[src/rtl/code_pkg.sv]
// Shared types and helpers for the code sequence transmitter.
package code_pkg;

  // Transmitter FSM states.
  typedef enum logic [2:0] {
    ST_IDLE     = 3'd0,
    ST_LOAD     = 3'd1,
    ST_SEND     = 3'd2,
    ST_GAP_WAIT = 3'd3,
    ST_CANCEL   = 3'd4,
    ST_DONE     = 3'd5
  } state_t;

  // Codeword sent when a sequence is cancelled.
  localparam logic [7:0] RESET_CODEWORD = 8'b1111_0000;

  // A digit codeword carries the inverted digit in the upper nibble.
  function automatic logic [7:0] encode_digit(input logic [3:0] d);
    return {~d, d};
  endfunction

endpackage

[src/rtl/gap_counter.sv]
// 4-bit loadable down-counter that times the idle gap between codewords.
module gap_counter (
  input  logic       clk,
  input  logic       reset,
  input  logic       load,
  input  logic [3:0] load_val,
  input  logic       dec,
  output logic       zero
);

  logic [3:0] count_q;

  // Load has priority; the count saturates at zero.
  always_ff @(posedge clk or negedge reset) begin
    if (!reset)
      count_q <= 4'd0;
    else if (load)
      count_q <= load_val;
    else if (dec && (count_q != 4'd0))
      count_q <= count_q - 4'd1;
  end

  assign zero = (count_q == 4'd0);

endmodule

[src/rtl/code_sequence_tx.sv]
// Sends a key as a sequence of {~d, d} codewords over a valid/ready link,
// with an optional idle gap between codewords and an abort path that
// emits a reset codeword.
module code_sequence_tx
  import code_pkg::*;
#(
  parameter int N_DIGITS = 4,
  parameter int GAP      = 1
) (
  input  logic                  clk,
  input  logic                  reset,
  input  logic                  start,
  input  logic                  abort,
  input  logic [4*N_DIGITS-1:0] key,
  input  logic                  ready,
  output logic [7:0]            code,
  output logic                  valid,
  output logic                  busy,
  output logic                  done,
  output logic [3:0]            sent_cnt
);

  localparam int         KW       = 4 * N_DIGITS;
  localparam logic [3:0] LAST_IDX = 4'(N_DIGITS - 1);
  // The counter is checked before it is decremented, so GAP-1 gives GAP cycles.
  localparam logic [3:0] GAP_LOAD = (GAP > 0) ? 4'(GAP - 1) : 4'd0;

  state_t        state_q, state_d;
  logic [KW-1:0] shreg_q, shreg_d, shreg_shift;
  logic [7:0]    code_q, code_d;
  logic          valid_q, valid_d;
  logic          done_q, done_d;
  logic [3:0]    cnt_q, cnt_d;
  logic          gap_load, gap_dec, gap_zero;
  logic          accept;

  assign accept      = valid_q & ready;
  assign shreg_shift = shreg_q >> 4;

  gap_counter u_gap (
    .clk      (clk),
    .reset    (reset),
    .load     (gap_load),
    .load_val (GAP_LOAD),
    .dec      (gap_dec),
    .zero     (gap_zero)
  );

  // Next-state and next-output decode; outputs are registered below.
  always_comb begin
    // NOTE: every signal gets a default here so no path through the case
    // leaves one unassigned, which would infer a latch.
    state_d  = state_q;
    shreg_d  = shreg_q;
    cnt_d    = cnt_q;
    code_d   = 8'h00;
    valid_d  = 1'b0;
    done_d   = 1'b0;
    gap_load = 1'b0;
    gap_dec  = 1'b0;

    case (state_q)
      ST_IDLE: begin
        if (start) begin
          state_d = ST_LOAD;
          shreg_d = key;
          cnt_d   = 4'd0;
        end
      end
      ST_LOAD: begin
        valid_d = 1'b1;
        if (abort) begin
          state_d = ST_CANCEL;
          code_d  = RESET_CODEWORD;
        end else begin
          state_d = ST_SEND;
          code_d  = encode_digit(shreg_q[3:0]);
        end
      end
      ST_SEND: begin
        if (abort) begin
          // Abort wins over a same-cycle acceptance: the digit is not counted.
          state_d = ST_CANCEL;
          code_d  = RESET_CODEWORD;
          valid_d = 1'b1;
        end else if (accept) begin
          cnt_d   = cnt_q + 4'd1;
          shreg_d = shreg_shift;
          if (cnt_q == LAST_IDX) begin
            state_d = ST_DONE;
            done_d  = 1'b1;
          end else if (GAP > 0) begin
            state_d  = ST_GAP_WAIT;
            gap_load = 1'b1;
          end else begin
            code_d  = encode_digit(shreg_shift[3:0]);
            valid_d = 1'b1;
          end
        end else begin
          code_d  = code_q;
          valid_d = 1'b1;
        end
      end
      ST_GAP_WAIT: begin
        if (abort) begin
          state_d = ST_CANCEL;
          code_d  = RESET_CODEWORD;
          valid_d = 1'b1;
        end else if (gap_zero) begin
          state_d = ST_SEND;
          code_d  = encode_digit(shreg_q[3:0]);
          valid_d = 1'b1;
        end else begin
          gap_dec = 1'b1;
        end
      end
      ST_CANCEL: begin
        if (accept) begin
          state_d = ST_IDLE;
        end else begin
          code_d  = RESET_CODEWORD;
          valid_d = 1'b1;
        end
      end
      ST_DONE: state_d = ST_IDLE;
      default: state_d = ST_IDLE;
    endcase
  end

  // State and output registers.
  always_ff @(posedge clk or negedge reset) begin
    // NOTE: sequential state uses non-blocking assignments so every register
    // samples pre-edge values regardless of block ordering.
    if (!reset) begin
      // NOTE: the shift register is reset too; it is a small flop array, not
      // a RAM, and a clean value keeps its contents deterministic.
      state_q <= ST_IDLE;
      shreg_q <= '0;
      code_q  <= 8'h00;
      valid_q <= 1'b0;
      done_q  <= 1'b0;
      cnt_q   <= 4'd0;
    end else begin
      state_q <= state_d;
      shreg_q <= shreg_d;
      code_q  <= code_d;
      valid_q <= valid_d;
      done_q  <= done_d;
      cnt_q   <= cnt_d;
    end
  end

  assign code     = code_q;
  assign valid    = valid_q;
  assign done     = done_q;
  assign sent_cnt = cnt_q;
  assign busy     = (state_q != ST_IDLE);

endmodule

[config.mk]
export PLATFORM = ihp-sg13g2
export DESIGN_NAME = code_sequence_tx
export DESIGN_NICKNAME = d
export VERILOG_FILES = /design/src/rtl/code_pkg.sv /design/src/rtl/gap_counter.sv /design/src/rtl/code_sequence_tx.sv
export SDC_FILE = /design/constraint.sdc
export NUM_CORES = 1
export LEC_CHECK = 0
export ABC_AREA = 1
export BUFFER_PORTS_ARGS = -buffer_cell sg13g2_buf_4
export CORE_ASPECT_RATIO = 1.25
export CORE_MARGIN = 30
export CORE_UTILIZATION = 55
export DETAILED_ROUTE_END_ITERATION = 12
export GPL_ROUTABILITY_DRIVEN = 1
export HOLD_SLACK_MARGIN = 0.02
export PLACE_DENSITY = 0.8
export SLEW_MARGIN = 0
export SYNTH_ARGS = -nofsm -noshare
export SYNTH_HDL_FRONTEND = slang
export SYNTH_SLANG_ARGS = --single-unit
[constraint.sdc]
create_clock -name clk -period 1.5 [get_ports clk]
set_clock_uncertainty 0.1 [all_clocks]
set_input_delay 0 -clock clk [delete_from_list [all_inputs] [get_ports clk]]
set_output_delay 0 -clock clk [all_outputs]
set_load 0.02 [all_outputs]
==> flow_summary.yaml, run 1 <==
synthesis:
  ys_top_cells_by_area: "dfrbpq_1 54%, nand2_1 12%, nand3_1 6.4%, o21ai_1 6.4%, a21oi_1 4.3%"
  synthFlopType: "dfrbpq_1"
  ys_types: 18
  ys_seq_area_frac: 0.5368
  netlist.area_leader.share: 0.5368
  synthCells: 222
  ys_ff_latch: 37
  syn-num-nets: 243
  synth.avg_cell_area_um2: 15.21
  yosys_warnings: 1
  syn_area_um2: 3377
  yosys-top-cells-count: "55 x nand2_1, 37 x dfrbpq_1, 24 x nand3_1, 24 x o21ai_1"
  yosysMostFrequentCell: "nand2_1"
  yosys.area.top_type: "dfrbpq_1"
worst_setup_path:
  path_buf_inv: 1
  path_max_fanout: 5
  critPathKind: "register to register"
  max_stage_delay_ns: 0.42
  path_cells: "nor2_2 > o21ai_1 > nor2_2 > nand3_1 > dlygate4sd3_1 > o21ai_1"
  cp-start-kind: "register"
  path_delay_family: "buffers and inverters"
  worstPathRequired_ns: 1.50
  cp.arrival_ns: 1.38
  cp-end-kind: "register"
  critical_path.slowest_cell: "dlygate4sd3_1"
timing:
  fmax_ghz: 0.7250
  drv_slew: 0
  tns_ns: 0
  fanout_violations: 0
  period_minus_slack_ns: 1.379
  max_slew.worst_pin.slew_ns: 0.2569
  post-route-period-util: 0.9195
  rsz0062_at_grt: "false"
  setup_viol: 0
  hold_viol_final: 0
  maxSlewHeadroom: 0.8976
cts:
  clock-sinks: 37
  cts_made_buffers: 9
  htree_levels: 3
  path_clk_slew_ns: 0.04
  root_buffer: "buf_4"
  cts_tree: "done"
  clk_latency_ns: 0.22
  clockBufferDepth: 2
placed_design:
  place_area_um2: 3910
  gp_congestion: 0.5059
  place_inst: 267
  io_buffers: 35
  hpwl_mm: 4.941
floorplan:
  nWellTaps: 0
  rows: 23
  coreArea_um2: 6051
  die-width_um: 130.1
  ios: 36
  die_y_um: 147.6
  die-area_um2: 19200
  start_util: 0.5580
drt:
  avgViaCountPerCell: 5.645
  wirelength_mm: 6.747
  drtPass1Iterations: 4
  ant_nets: 0
  vias: 1716
  drc: 0
  drtIter0Drc: 90
  routedWlPerCell_um: 22.19
cells_and_area:
  fillers: 286
  instances_no_fill: 304
  diodes: 0
  area_growth_pct: 31.97
  drive_above_1_share: 0.1743
  nNetsFinal: 324
  final_area_um2: 4456
global_route:
  antenna_found_initial: 0
  grt_use_total: 0.05076
  grt_max_degree: 9
  grt_pass1_vias: 1723
  grt_pass1_wl_mm: 10.94
  grt-ovfl-total: 0
power_and_ir_drop:
  power.density_nw_per_um2: 793.0
  ir_drop_mv: 7.047
  p_leak_nw: 130.0
outcome:
  outcome: "finished, final reports clean"
flow_run:
  cap_viol_max_count: 0
worst_hold_path:
  hold_class: "register to register"
## layout make-up
class | instances | area (um2) | share of cell area
clock buffer | 9 | 130.6 | 0.02932
clock inverter | 3 | 16.33 | 0.003664
inverter | 18 | 101.6 | 0.02280
multi-input combinational | 160 | 1363 | 0.3058
sequential | 37 | 1813 | 0.4068
timing repair buffer | 77 | 1032 | 0.2317
## worst reg2reg max path, stage delays in order, from the launching register on
cell	delay [ns]
dfrbpq_1	0.22
nor2_2	0.12
o21ai_1	0.11
nor2_2	0.14
nand3_1	0.10
dlygate4sd3_1	0.42
o21ai_1	0.04
## power breakdown
part           switching [W]  internal [W]
sequential          0.000118       0.00183
clock               0.000221      0.000225
combinational       0.000641      0.000498
## state kept, by name, summed over array words and instances, names as in the netlist
name	count
shreg_q	16
code	8
sent_cnt	4
u_gap.count_q	4
state_q	3
done	1
valid	1
## cell families after synthesis
kind of cell    synth area share
flops                     0.5368
xor+xnor                 0.01290
compound gates            0.1075
simple gates              0.2832
buf+inv                  0.05965
## metal layers
metal	track usage	vias up	routed length, um
Metal5	0	-	0
Metal4	0.0009634	0	223
Metal3	0.07133	40	2794
Metal2	0.1399	761	3729
Metal1	-	915	-
## timing repair
| item | 4_1_cts | 5_1_grt |
|---|---|---|
| setup buffers | 0 | 1 |
| endpoints found under the hold margin | 27 | 0 |
| hold buffers | 24 | 0 |
| resized for setup | 0 | 0 |
| endpoints found under the setup margin | 0 | 1 |
## through the flow
stage	setup slack, ns	power, W	util	hold slack (ns)
after global routing	0.02176	0.003743	0.7364	0.2069
after CTS	0.1407	0.003536	0.7352	0.1833
after global placement	0.2722	0.002992	0.6462	0.07191
after floorplan	0.3601	0.002737	-	-0.002992
after detailed placement	0.2330	0.003020	0.6462	0.07354
final	0.1208	0.003534	0.7364	0.1809
## cells in the final DEF (no fill, tap or decap), drive strengths merged
| cell type | count |
|---|---|
| dfrbpq | 37 |
| xnor2 | 2 |
| nand2 | 56 |
| xor2 | 1 |
| inv | 21 |
| nor2b | 10 |
| buf | 62 |
| nor3 | 7 |
| a21oi | 16 |
| dlygate4sd3 | 24 |
| nor2 | 15 |
| o21ai | 24 |
| nand3 | 24 |
| nand2b | 5 |
## worst paths after layout
kind / from / end / slack (ns) / cells after the start
min in group asynchronous: reset / shreg_q[14]$_DFFE_PN0P_ / 0.25 / 2
max in group asynchronous: reset / valid$_DFF_PN0_ / 0.62 / 4
min reg2reg: u_gap.count_q[3]$_DFFE_PN0P_ / u_gap.count_q[3]$_DFFE_PN0P_ / 0.18 / 2
max reg2reg: state_q[2]$_DFFE_PN0P_ / shreg_q[12]$_DFFE_PN0P_ / 0.12 / 6
min: u_gap.count_q[3]$_DFFE_PN0P_ / u_gap.count_q[3]$_DFFE_PN0P_ / 0.18 / 2
max: state_q[2]$_DFFE_PN0P_ / shreg_q[12]$_DFFE_PN0P_ / 0.12 / 6
Note: power is estimated with default switching activity, not from simulation.
==> inputs of run 2 (changes only) <==
Settings changed: CORE_ASPECT_RATIO 1.25 to 0.7.
==> run 2 against run 1 <==
Register-to-register slack improved by 0.02 ns. Sequential share of layout area increased by 0.30 points. Die area increased by 0.48%. Combinational power about the same. Maximum frequency increased by 1.4%. Critical path depth unchanged. Cell area decreased by 0.73%. Routed wire length increased by 2.4%.
==> flow_summary.yaml, run 2 (synthesis gave the netlist of run 1 again) <==
floorplan:
  die-area_um2: 19290
  start_util: 0.5643
  rows: 17
  nWellTaps: 0
  coreArea_um2: 5984
  die-width_um: 153.7
  die_y_um: 125.6
  ios: 36
timing:
  period_minus_slack_ns: 1.360
  setup_viol: 0
  fmax_ghz: 0.7353
  hold_viol_final: 0
  post-route-period-util: 0.9067
  rsz0062_at_grt: "false"
  max_slew.worst_pin.slew_ns: 0.2904
  tns_ns: 0
  fanout_violations: 0
  drv_slew: 0
  maxSlewHeadroom: 0.8842
cells_and_area:
  largest_register_ffs: 16
  instances_no_fill: 302
  nNetsFinal: 322
  largest-register: "shreg_q"
  layout.cells.most_common: "nand2_1"
  layout_common_cells: "55 x nand2_1, 44 x buf_4, 37 x dfrbpq_1"
  diodes: 0
  drive_above_1_share: 0.1755
  area_growth_pct: 31.00
worst_setup_path:
  path_depth: 6
  path_max_fanout: 6
  max_stage_delay_ns: 0.40
  cp-start-kind: "register"
  path_buf_inv: 1
  path_cells: "nor2_2 > o21ai_1 > nor2_2 > nand3_1 > dlygate4sd3_1 > o21ai_1"
  path_delay_family: "buffers and inverters"
  critPathKind: "register to register"
  critical_path.slowest_cell: "dlygate4sd3_1"
  r2r_cells: 6
  worstPathRequired_ns: 1.50
  cp.arrival_ns: 1.36
  cp-end-kind: "register"
global_route:
  grt_busiest_layer: "Metal2"
  grt_max_degree: 9
  grt_use_metal3: 0.08886
  antenna_found_initial: 0
  grt_pass1_wl_mm: 11.25
  grt_use_total: 0.05277
  grt_pass1_vias: 1801
  grt-ovfl-total: 0
  grt_use_metal2: 0.1264
  use_metal4: 0
cts:
  path_clk_slew_ns: 0.04
  cts_tree: "done"
  clockBufferDepth: 2
  clock-sinks: 37
  clk_latency_ns: 0.23
  root_buffer: "buf_4"
  cts_made_buffers: 9
  postCtsSetupRepairBufs: 0
  htree_levels: 3
drt:
  vias: 1685
  drtPass1Iterations: 4
  wl_metal3_mm: 3.273
  drc: 0
  avgViaCountPerCell: 5.579
  wl_metal4_um: 151
  wl_metal2_mm: 3.484
  drtIter0Drc: 85
  routedWlPerCell_um: 22.88
  ant_nets: 0
  wirelength_mm: 6.909
power_and_ir_drop:
  ir_drop_mv: 5.700
  p_leak_nw: 130.0
  power.density_nw_per_um2: 797.9
flow_run:
  cap_viol_max_count: 0
placed_design:
  place_inst: 268
  hpwl_mm: 5.321
  io_buffers: 35
  gp_congestion: 0.5169
worst_hold_path:
  hold_class: "register to register"
  hold_path_depth: 2
outcome:
  outcome: "finished, final reports clean"
run 2: worst paths after layout:
kind                                                    from                            to  slack, ns
worst max register to register        state_q[2]$_DFFE_PN0P_       shreg_q[14]$_DFFE_PN0P_       0.14
worst max-delay path                  state_q[2]$_DFFE_PN0P_       shreg_q[14]$_DFFE_PN0P_       0.14
max in group asynchronous                              reset        shreg_q[2]$_DFFE_PN0P_       0.75
worst min register to register  u_gap.count_q[3]$_DFFE_PN0P_  u_gap.count_q[3]$_DFFE_PN0P_       0.18
min in group asynchronous                              reset        shreg_q[0]$_DFFE_PN0P_       0.25
worst min-delay path            u_gap.count_q[3]$_DFFE_PN0P_  u_gap.count_q[3]$_DFFE_PN0P_       0.18
run 2: final cells by class:
type | instances | area [um2]
sequential | 37 | 1813
fill | 274 | 1560
multi-input combinational | 160 | 1363
timing repair buffer | 75 | 999.7
clock buffer | 9 | 130.6
inverter | 18 | 101.6
clock inverter | 3 | 16.33
run 2: what timing repair did:
| item | in CTS | in global routing |
|---|---|---|
| setup endpoints to repair | 0 | 1 |
| resized for setup | 0 | 1 |
| hold endpoints to repair | 25 | 0 |
| hold buffers | 22 | 0 |
run 2: power by group:
part           internal [W]  switching [W]
Combinational      0.000482       0.000650
Sequential          0.00183       0.000122
Clock              0.000225       0.000219
run 2: stage by stage:
stage	hold slack (ns)	utilization	setup WS, ns	area (um2)	power (W)
after CTS	0.1878	0.7389	0.1499	4422	0.003536
after detailed placement	0.07180	0.6543	0.1965	3915	0.003044
after floorplan	-0.002992	-	0.3601	3377	0.002737
after global routing	0.2003	0.7392	0.01407	4424	0.003741
final	0.1811	0.7392	0.1399	4424	0.003529
after global placement	0.06973	0.6543	0.2672	3915	0.003010
run 2: worst register-to-register path, delay by kind of cell, from the launching register on:
family                 cells  stage delay [ns]
AO/OA/AOI/OAI              2             0.15
buffers and inverters      1             0.40
flip-flops                 1             0.22
AND/OR/NAND/NOR            3             0.37
run 2: metal layers:
layer   up-vias  part of all wire
Metal2      747              0.50
Metal5        -                 0
Metal3       21              0.47
Metal1      917                 -
Metal4        0             0.022
